File: src/rtl/rename_pkg.sv
// Shared rename-stage constants and types: physical register file sizing and
// free-list pointer geometry, imported by rename, ROB and free-list logic.
package rename_pkg;

  localparam int NUM_PREGS = 64;
  localparam int NUM_AREGS = 32;
  localparam int PREG_W    = $clog2(NUM_PREGS);
  localparam int FL_DEPTH  = NUM_PREGS - NUM_AREGS;
  localparam int FL_PTR_W  = $clog2(FL_DEPTH) + 1;

  typedef logic [PREG_W-1:0] preg_t;

  // p0 is hard-wired and never circulates through the free list
  function automatic logic preg_legal(input preg_t p);
    return (p != preg_t'(0)) && ({1'b0, p} < (PREG_W+1)'(NUM_PREGS));
  endfunction

endpackage

File: src/rtl/preg_free_list_ctrl_fl_ptr_adv.sv
// Advances a wrap-bit free-list pointer by 0..RETIRE_W entries; the natural
// overflow of the FL_PTR_W-bit sum gives the modulo-2D wrap.
module fl_ptr_adv
  import rename_pkg::*;
#(
  parameter int INC_W = 2
) (
  input  logic [FL_PTR_W-1:0] ptr,
  input  logic [INC_W-1:0]    inc,
  output logic [FL_PTR_W-1:0] ptr_next
);

  assign ptr_next = ptr + FL_PTR_W'(inc);

endmodule

File: src/rtl/preg_free_list_ctrl.sv
// Physical-register free list: speculative/committed heads, multi-slot retire
// push, flush restore. Optional checking and err output under FREELIST_CHECK_EN.
module preg_free_list_ctrl
  import rename_pkg::*;
#(
  parameter int RETIRE_W = 2
) (
  input  logic                       clk,
  input  logic                       rst,
  input  logic                       alloc_req,
  output logic                       alloc_gnt,
  output logic [PREG_W-1:0]          alloc_preg,
  input  logic [RETIRE_W-1:0]        ret_valid,
  input  logic [RETIRE_W*PREG_W-1:0] ret_old_preg,
  input  logic                       flush,
  output logic                       stall,
  output logic [PREG_W:0]            free_count
`ifdef FREELIST_CHECK_EN
  ,
  output logic                       err
`endif
);

  localparam int IDX_W = FL_PTR_W - 1;
  localparam int CNT_W = $clog2(RETIRE_W + 1);

  preg_t                mem_r [FL_DEPTH];
  logic [FL_PTR_W-1:0]  spec_head_r;
  logic [FL_PTR_W-1:0]  commit_head_r;
  logic [FL_PTR_W-1:0]  tail_r;
  logic [FL_PTR_W-1:0]  occ_s;
  logic [FL_PTR_W-1:0]  tail_nxt_s;
  logic [FL_PTR_W-1:0]  commit_nxt_s;
  logic [FL_PTR_W-1:0]  spec_nxt_s;
  logic [CNT_W-1:0]     push_cnt_s;
  logic [RETIRE_W-1:0]  slot_ok_s;
  logic [RETIRE_W-1:0]  slot_bad_s;
  logic [RETIRE_W-1:0]  slot_ovf_s;
  preg_t                slot_preg_s [RETIRE_W];
  logic [IDX_W-1:0]     slot_addr_s [RETIRE_W];

  // Free count and stall come from registered pointers only: no retire bypass
  assign occ_s      = tail_r - spec_head_r;
  assign free_count = (PREG_W+1)'(occ_s);
  assign stall      = (occ_s == '0);
  assign alloc_gnt  = alloc_req & ~stall & ~flush;
  assign alloc_preg = mem_r[spec_head_r[IDX_W-1:0]];

  // Slot-ordered retire push; overflow is judged against the speculative head
  always_comb begin
    push_cnt_s = '0;
    slot_ok_s  = '0;
    slot_bad_s = '0;
    slot_ovf_s = '0;
    for (int i = 0; i < RETIRE_W; i++) begin
      slot_preg_s[i] = ret_old_preg[i*PREG_W +: PREG_W];
      slot_addr_s[i] = tail_r[IDX_W-1:0] + IDX_W'(push_cnt_s);
      if (!ret_valid[i]) begin
        slot_ok_s[i] = 1'b0;
      end else if (!preg_legal(slot_preg_s[i])) begin
        slot_bad_s[i] = 1'b1;
      end else if (((FL_PTR_W+1)'(occ_s) + (FL_PTR_W+1)'(push_cnt_s)) >= (FL_PTR_W+1)'(FL_DEPTH)) begin
        slot_ovf_s[i] = 1'b1;
      end else begin
        slot_ok_s[i] = 1'b1;
        push_cnt_s   = push_cnt_s + CNT_W'(1);
      end
    end
  end

  fl_ptr_adv #(.INC_W(CNT_W)) u_tail_adv (
    .ptr      (tail_r),
    .inc      (push_cnt_s),
    .ptr_next (tail_nxt_s)
  );

  fl_ptr_adv #(.INC_W(CNT_W)) u_commit_adv (
    .ptr      (commit_head_r),
    .inc      (push_cnt_s),
    .ptr_next (commit_nxt_s)
  );

  // Flush rewinds the speculative head onto the post-retire committed head
  always_comb begin
    if (flush) begin
      spec_nxt_s = commit_nxt_s;
    end else begin
      spec_nxt_s = spec_head_r + FL_PTR_W'(alloc_gnt);
    end
  end

  // Pointer and storage update; reset reloads p32..p63 and drops any retire
  always_ff @(posedge clk) begin
    if (rst) begin
      spec_head_r   <= '0;
      commit_head_r <= '0;
      tail_r        <= FL_PTR_W'(FL_DEPTH);
      for (int k = 0; k < FL_DEPTH; k++) begin
        mem_r[k] <= PREG_W'(NUM_AREGS + k);
      end
    end else begin
      spec_head_r   <= spec_nxt_s;
      commit_head_r <= commit_nxt_s;
      tail_r        <= tail_nxt_s;
      for (int i = 0; i < RETIRE_W; i++) begin
        if (slot_ok_s[i]) begin
          mem_r[slot_addr_s[i]] <= slot_preg_s[i];
        end
      end
    end
  end

`ifdef FREELIST_CHECK_EN
  logic                err_r;
  logic [RETIRE_W-1:0] slot_dup_s;

  assign err = err_r;

  // Double-free detection: compare each push against every live free entry
  always_comb begin
    slot_dup_s = '0;
    for (int i = 0; i < RETIRE_W; i++) begin
      for (int k = 0; k < FL_DEPTH; k++) begin
        if (slot_ok_s[i] && (mem_r[k] == slot_preg_s[i]) &&
            ({1'b0, IDX_W'(k) - spec_head_r[IDX_W-1:0]} < occ_s)) begin
          slot_dup_s[i] = 1'b1;
        end else begin
          slot_dup_s[i] = slot_dup_s[i];
        end
      end
    end
  end

  // Sticky error flag, cleared only by reset
  always_ff @(posedge clk) begin
    if (rst) begin
      err_r <= 1'b0;
    end else begin
      for (int i = 0; i < RETIRE_W; i++) begin
        if (slot_bad_s[i] | slot_ovf_s[i] | slot_dup_s[i]) begin
          $error("free list protocol error: slot %0d preg %0d", i, slot_preg_s[i]);
        end
      end
      err_r <= err_r | (|slot_bad_s) | (|slot_ovf_s) | (|slot_dup_s);
    end
  end
`endif

endmodule
File: config.mk
export PLATFORM = asap7
export DESIGN_NAME = preg_free_list_ctrl
export DESIGN_NICKNAME = d
export VERILOG_FILES = /design/src/rtl/rename_pkg.sv /design/src/rtl/preg_free_list_ctrl_fl_ptr_adv.sv /design/src/rtl/preg_free_list_ctrl.sv
export SDC_FILE = /design/constraint.sdc
export NUM_CORES = 1
export LEC_CHECK = 0
export BUFFER_PORTS_ARGS = -buffer_cell BUFx2_ASAP7_75t_R
export CAP_MARGIN = 10
export CORE_ASPECT_RATIO = 0.8
export CORE_MARGIN = 1.2
export CORE_UTILIZATION = 55
export CORNER = WC
export CTS_CLUSTER_DIAMETER = 15
export DETAILED_ROUTE_END_ITERATION = 10
export PLACE_DENSITY = 0.82
export SYNTH_ARGS = -nofsm -noshare
export SYNTH_HDL_FRONTEND = slang
export SYNTH_SLANG_ARGS = --single-unit
File: constraint.sdc
# times in ps, capacitances in fF
create_clock -name clk -period 730 [get_ports clk]
set_clock_uncertainty 20 [all_clocks]
set_input_delay 109.5 -clock clk [delete_from_list [all_inputs] [get_ports clk]]
set_output_delay 109.5 -clock clk [all_outputs]
set_load 2 [all_outputs]
==> flow_summary.ini, run 1 <==
[timing]
fin_crit_sh_pct = 108
rsz0062_at_grt = yes
setup_tns_ps = -1347
tightest_slew_ps = 254
hold_viol = 0
fin_ws_ps = -55.6
min_period_ps = 786
drv_slew = 0
fmax_mhz = 1270
finalSetupViolations = 84
slew_headroom_pct = 20.8

[finish]
layout_common_cells = DFFHQNx1 (207), INVx1 (177), NAND2x1 (127), OA211x2 (127), BUFx2 (127)
area_growth_pct = 9.94
drive_gt1_share_pct = 40.5
nets = 1571
diodes = 0
layout_commonest_cell = DFFHQNx1

[yosys]
yosys.area.top_type = DFFHQNx1
synth_area_um2 = 187
synth_seq_cells = 210
synth_cell_type_count = 43
synth.top_cell.area_share_pct = 32.8
synth_area_leaders = DFFHQNx1 (33%), OA222x2 (8.0%), OA211x2 (7.9%)
synth_nets = 1504
synthCells = 1485
syn_area_per_cell_um2 = 0.126
synth_warnings = 1
yosysSeqAreaShare_pct = 32.8

[placed_design]
dpl.hpwl_um = 3730
place.gp.congestion = 0.657
port_buffers = 31

[global_routing]
grt_pass1_wl_um = 7970
grtUsageTotal_pct = 14.5
grt_pass1_vias = 13700
grt_max_degree = 71
overflow = 0

[worst_setup_path]
crit_path_end_kind = primary output
path_class = reg -> out
cp_max_fo = 6
setup.worst_path.start_class = flop
reg2reg_slack_ps = -30
crit_top_cell = BUFx3
critPathMaxStageDelay_ps = 132
critPathRequiredTime_ps = 601
cp_cell_sequence = OA211x2 -> OR3x1 -> BUFx3 -> XNOR2x2 -> BUFx3 -> AND5x2 -> AO21x1 -> INVx1 -> BUFx3
worst_path_max_delay_cell = DFFHQNx3
cp.arrival_ps = 656
rr_worst_depth = 14
path_buf_inv = 4
cp_top_family = flip-flops
worstSetupPathDepth = 9

[detailed_routing]
antenna_left = 0
vias_per_cell = 9.64
drc = 0
dr.pass1.iters = 4
vias = 16300
wire_per_inst_um = 3.30
wl_um = 5580
drtIter0Drc = 591

[power_and_ir_drop]
powerDensity_nw_per_um2 = 3030
p_leak_nw = 3010
power_w = 0.000621
peakVddDrop_mv = 1.27

[clock_tree]
numCtsBuffers = 26
cts_tree = done
clk_pin_slew_ps = 23
cts.htree.levels = 1
cts.sinks = 210
clk_path_buf_depth = 3
clkLatencyLatePin_ps = 148
root_buffer = BUFx4

[hold_path]
min_path_type = in -> reg
hold_depth = 5

[floorplan]
core_area_um2 = 332
dieArea_um2 = 434
ios = 33
die_y_um = 18.9
rows = 60
die_x_um = 23.0
initial_utilization_pct = 56.1

[status]
status = finished, violations left
violations = negative setup slack

[job]
cap_violations = 0
## worst min-delay path, stage by stage
cell,delay [ps]
BUFx2,19
BUFx2,29
NOR2x1,27
OAI21x1,16
OAI21x1,13
## cell families (layout without fill, tap and decap cells)
| family | count (synthesis) | count (layout) | synth area share, % |
|---|---|---|---|
| buffers and inverters | 339 | 424 | 10.7 |
| adder cells (fa/ha/maj) | 1 | 1 | 0.109 |
| AND/OR/NAND/NOR | 455 | 455 | 22.0 |
| AO/OA/AOI/OAI | 460 | 461 | 32.6 |
| flip-flops | 210 | 210 | 32.8 |
| other | 1 | 1 | 0.0234 |
| XOR/XNOR | 19 | 19 | 1.66 |
## Yosys cell counts
library cell	instances
DFFHQNx1	210
INVx1	181
BUFx2	139
NAND2x1	131
OR3x1	130
OA211x2	127
OA222x2	85
AND3x1	68
AO21x1	59
AND2x2	41
NOR2x1	37
OA21x2	31
AO222x2	30
AOI21x1	25
OAI21x1	24
AO32x1	20
AND4x1	13
AO221x1	13
OR4x1	13
XNOR2x2	13
OAI22x1	11
AOI221x1	9
AOI22x1	9
BUFx3	9
OA33x2	9
OR2x2	8
BUFx6f	6
NAND3x1	5
AO211x2	4
INVx2	3
XNOR2x1	3
XOR2x2	3
AND2x4	2
AOI211x1	2
NOR3x1	2
OA22x2	2
OR5x1	2
AND3x2	1
AND5x1	1
FAx1	1
INVx6	1
NOR3x2	1
TIELOx1	1
## where the power goes
part	switching, W	total (W)	internal [W]
Combinational	0.0000648	0.000124	0.0000565
Clock	0.000101	0.000223	0.000121
Sequential	0.00000191	0.000275	0.000272
Total	0.000168	0.000621	0.000450
## through the flow
stage	utilization (%)	setup WS (ps)	area [um2]	hold slack, ps	std cells
after floorplan	-	-34.2	188	53.9	1485
after global placement	57.3	10.7	190	56.6	1588
after detailed placement	57.3	-3.58	190	57.3	1588
after CTS	60.3	-52.9	201	23.2	1657
after global routing	61.7	-80.2	205	24.7	1691
final	61.7	-55.6	205	26.1	1691
## flip-flops by register name (all words and copies together) (netlist names)
name,flops
commit_head_r,6
tail_r,6
mem_r,192
spec_head_r,6
## worst paths after layout
check                    to           start
max               alloc_gnt  spec_head_r[1]
min          spec_head_r[2]           flush
min reg2reg     mem_r[3][4]     mem_r[3][4]
max reg2reg     mem_r[0][1]  spec_head_r[1]
## cell type report
cell class	count	area (um2)
timing repair buffer	192	18.6
tap	120	3.50
sequential	210	61.3
multi-input combinational	936	107
clock inverter	2	0.190
inverter	185	8.31
clock buffer	45	6.21
fill	1609	127
tie	1	0.0437
## per-layer routing
metal / part of all wire (%) / wire, um / track usage (%)
M2: 30 / 1670 / 34.3
M3: 44 / 2480 / 27.0
M4: 22 / 1250 / 7.64
M5: 3.0 / 170 / 2.29
M6: 0.18 / 10 / 0
M7: 0 / 0 / 0
## repair_timing
item                                   4_1_cts  5_1_grt
endpoints found under the hold margin        1        0
setup endpoints to repair                   14      166
hold buffers                                 1        0
setup buffers                               19       33
pin swaps                                   18       55
gates resized for setup                     71       52
cloned                                       3        1
Note: power is estimated with default switching activity, not from simulation.
==> inputs of run 2 (changes only) <==
PLACE_DENSITY = 0.81   (was 0.82)
SYNTH_HIERARCHICAL = 1   (was not set)
SYNTH_MINIMUM_KEEP_SIZE = 0   (was not set)
==> run 2 against run 1 <==
  * The run still ends with negative setup slack unresolved
  * Critical path depth increased by 9
  * Via count increased by 7.7%
  * Hold slack improved by 3.4 ps
  * Critical path type is now reg -> reg
  * Cell count increased by 11%
  * Largest cell class unchanged
  * Core utilization increased by 0.86 points
  * Count of clock-buffer cells in the layout increased by 2
==> flow_summary.ini, run 2 <==
[worst_setup_path]
critPathMaxStageDelay_ps = 123
worstSetupPathDepth = 18
path_buf_inv = 4
cp.arrival_ps = 891
crit_path_end_kind = flop
cp_max_fo = 9
critPathRequiredTime_ps = 833
path_class = reg -> reg
setup.worst_path.start_class = flop
rr_worst_depth = 18
cp_cell_sequence = BUFx12f -> NAND2x1 -> AO221x1 -> BUFx2 -> OAI22x1 -> OR2x6 -> OA211x2 -> AND3x4 -> INVx2 -> OA21x2 -> AND2x4 -> FAx1 -> INVx3 -> AND4x2 -> XOR2x1 -> NAND2x1 -> OA21x2 -> NOR2x1
worst_path_max_delay_cell = DFFHQNx3
cp_top_family = simple AND/OR/NAND/NOR gates

[detailed_routing]
wire_per_inst_um = 3.19
vias = 17600
vias_per_cell = 9.39
m2Wirelength_um = 1800
drc = 0
drtIter0Drc = 703
dr.pass1.iters = 5
wl_m4_um = 1270
wl_um = 5970
antenna_left = 0
wl_m3_um = 2680

[hold_path]
hold_depth = 3
min_path_type = in -> reg

[yosys]
async_flop_share_pct = 0
yosysSeqAreaShare_pct = 31.1
synth_warnings = 34
synth_nets = 1653
synth_seq_cells = 210
syn_area_per_cell_um2 = 0.120
synthCells = 1632
netlist_top_cells_count = DFFHQNx1 (210), INVx1 (174), NAND2x1 (150)
yosys.area.top_type = DFFHQNx1
synth_top_flop_cell = DFFHQNx1
yosysMostFrequentCell = DFFHQNx1
synth_area_um2 = 197
synth.top_cell.area_share_pct = 31.1
synth_cell_type_count = 47
synth_area_leaders = DFFHQNx1 (31%), OA211x2 (7.6%), NAND2x1 (6.7%)

[placed_design]
port_buffers = 31
dp_cells = 1776
dpl_worst_slack_ps = -41.7
dpl_cell_area_um2 = 204
place.gp.congestion = 0.617
dpl.hpwl_um = 3690

[finish]
diodes = 0
area.sequential_um2 = 61.3
regMostFlops = mem_r
finalNonFillerCells = 1871
largest_register_ffs = 192
nets = 1748
layout_common_cells = DFFHQNx1 (208), INVx1 (170), AO21x1 (145)
layout_commonest_cell = DFFHQNx1
drive_gt1_share_pct = 38.4
fin_area_um2 = 221
fill_cells = 1636
multi_input_area_um2 = 117
area_growth_pct = 12.2

[timing]
hold_viol = 0
finalSetupViolations = 90
whs_ps = 29.5
fin_crit_sh_pct = 108
min_period_ps = 788
rsz0062_at_grt = yes
fmax_mhz = 1270
tightest_slew_ps = 237
fin_ws_ps = -58.1
drv_slew = 0
slew_headroom_pct = 26.0

[clock_tree]
cts_tree = done
cts.sinks = 210
clk_path_buf_depth = 3
root_buffer = BUFx4
numCtsBuffers = 26
clkLatencyLatePin_ps = 152
clk_pin_slew_ps = 25
cts.htree.levels = 1

[global_routing]
grt_pass1_wl_um = 8440
grt_pass1_vias = 14600
overflow = 0
grtUsageTotal_pct = 14.8
grt_max_degree = 71

[job]
cap_violations = 0

[floorplan]
die_y_um = 19.3
core_area_um2 = 353
rows = 62
ios = 33
dieArea_um2 = 455
die_x_um = 23.5
initial_utilization_pct = 55.8

[power_and_ir_drop]
peakVddDrop_mv = 1.98
powerDensity_nw_per_um2 = 3220
p_leak_nw = 3450
power_w = 0.000710

[status]
status = finished, violations left
violations = negative setup slack
-- run 2: cell count changes after synthesis, sizes merged, moves of 11 or more --
cell | previous run | this run
NOR3 | 3 | 16
OR3 | 130 | 110
OA21 | 31 | 96
AO21 | 59 | 145
AO221 | 13 | 47
NAND2 | 131 | 153
OA222 | 85 | 16
AO222 | 30 | 19
AND2 | 43 | 62
AO32 | 20 | 50
-- run 2: final cells by class --
type                       count  area share [%]
multi-input combinational   1082            53.0
clock buffer                  47            3.16
clock inverter                 1          0.0331
sequential                   210            27.8
tie                            1          0.0198
inverter                     180            3.68
timing repair buffer         226            10.7
tap                          124            1.64
-- run 2: path summary, 6_finish.rpt --
kind / start / to / slack [ps]
worst max-delay path: spec_head_r[1] / spec_head_r[5] / -58
worst min-delay path: ret_old_preg[11] / mem_r[18][5] / 29
worst max register to register: spec_head_r[1] / spec_head_r[5] / -58
worst min register to register: mem_r[11][2] / mem_r[11][2] / 60
-- run 2: metal layers --
layer,track usage (%),vias to the layer above,part of all wire [%]
M5,2.67,13,3.4
M6,0,0,0.25
M7,0,-,0
M2,34.9,8968,30
M4,6.35,276,21
M1,-,6033,-
M3,28.4,2271,45
-- run 2: stage by stage --
stage                     setup TNS [ps]  util (%)
final                              -1659      62.6
after global routing               -3080      62.6
after CTS                           -693      61.2
after detailed placement            -277      57.9
after global placement              -171      57.9
after floorplan                    -5703         -
-- run 2: worst register-to-register path: cells and delay by family (launching register included) --
kind / cells / stage delay, ps
and+or+nand+nor: 7 / 234
AOI/OAI and AO/OA: 5 / 194
DFF: 1 / 123
buffers and inverters: 4 / 115
adders and majority gates: 1 / 38
xor gates and xnor gates: 1 / 38
-- run 2: power breakdown --
part | internal (W) | switching [W] | leakage [nW]
clock | 0.000137 | 0.000103 | 128
combinational | 0.0000892 | 0.0000997 | 2700
sequential | 0.000275 | 0.00000277 | 623
-- run 2: what timing repair did --
action	CTS	global route
gates resized for setup	70	52
endpoints found under the hold margin	0	1
setup endpoints to repair	30	156
setup buffers	15	22
hold buffers	0	1
cloned	4	8
pin swaps	34	31
-- run 2: kinds of logic after synthesis --
logic type,Yosys count,share of synthesized area [%]
AOI/OAI and AO/OA,578,33.8
adders and majority gates,5,0.445
and+or+nand+nor,474,22.2
xor gates and xnor gates,23,1.89
DFF,210,31.1
buffers and inverters,341,10.5
other,1,0.0222
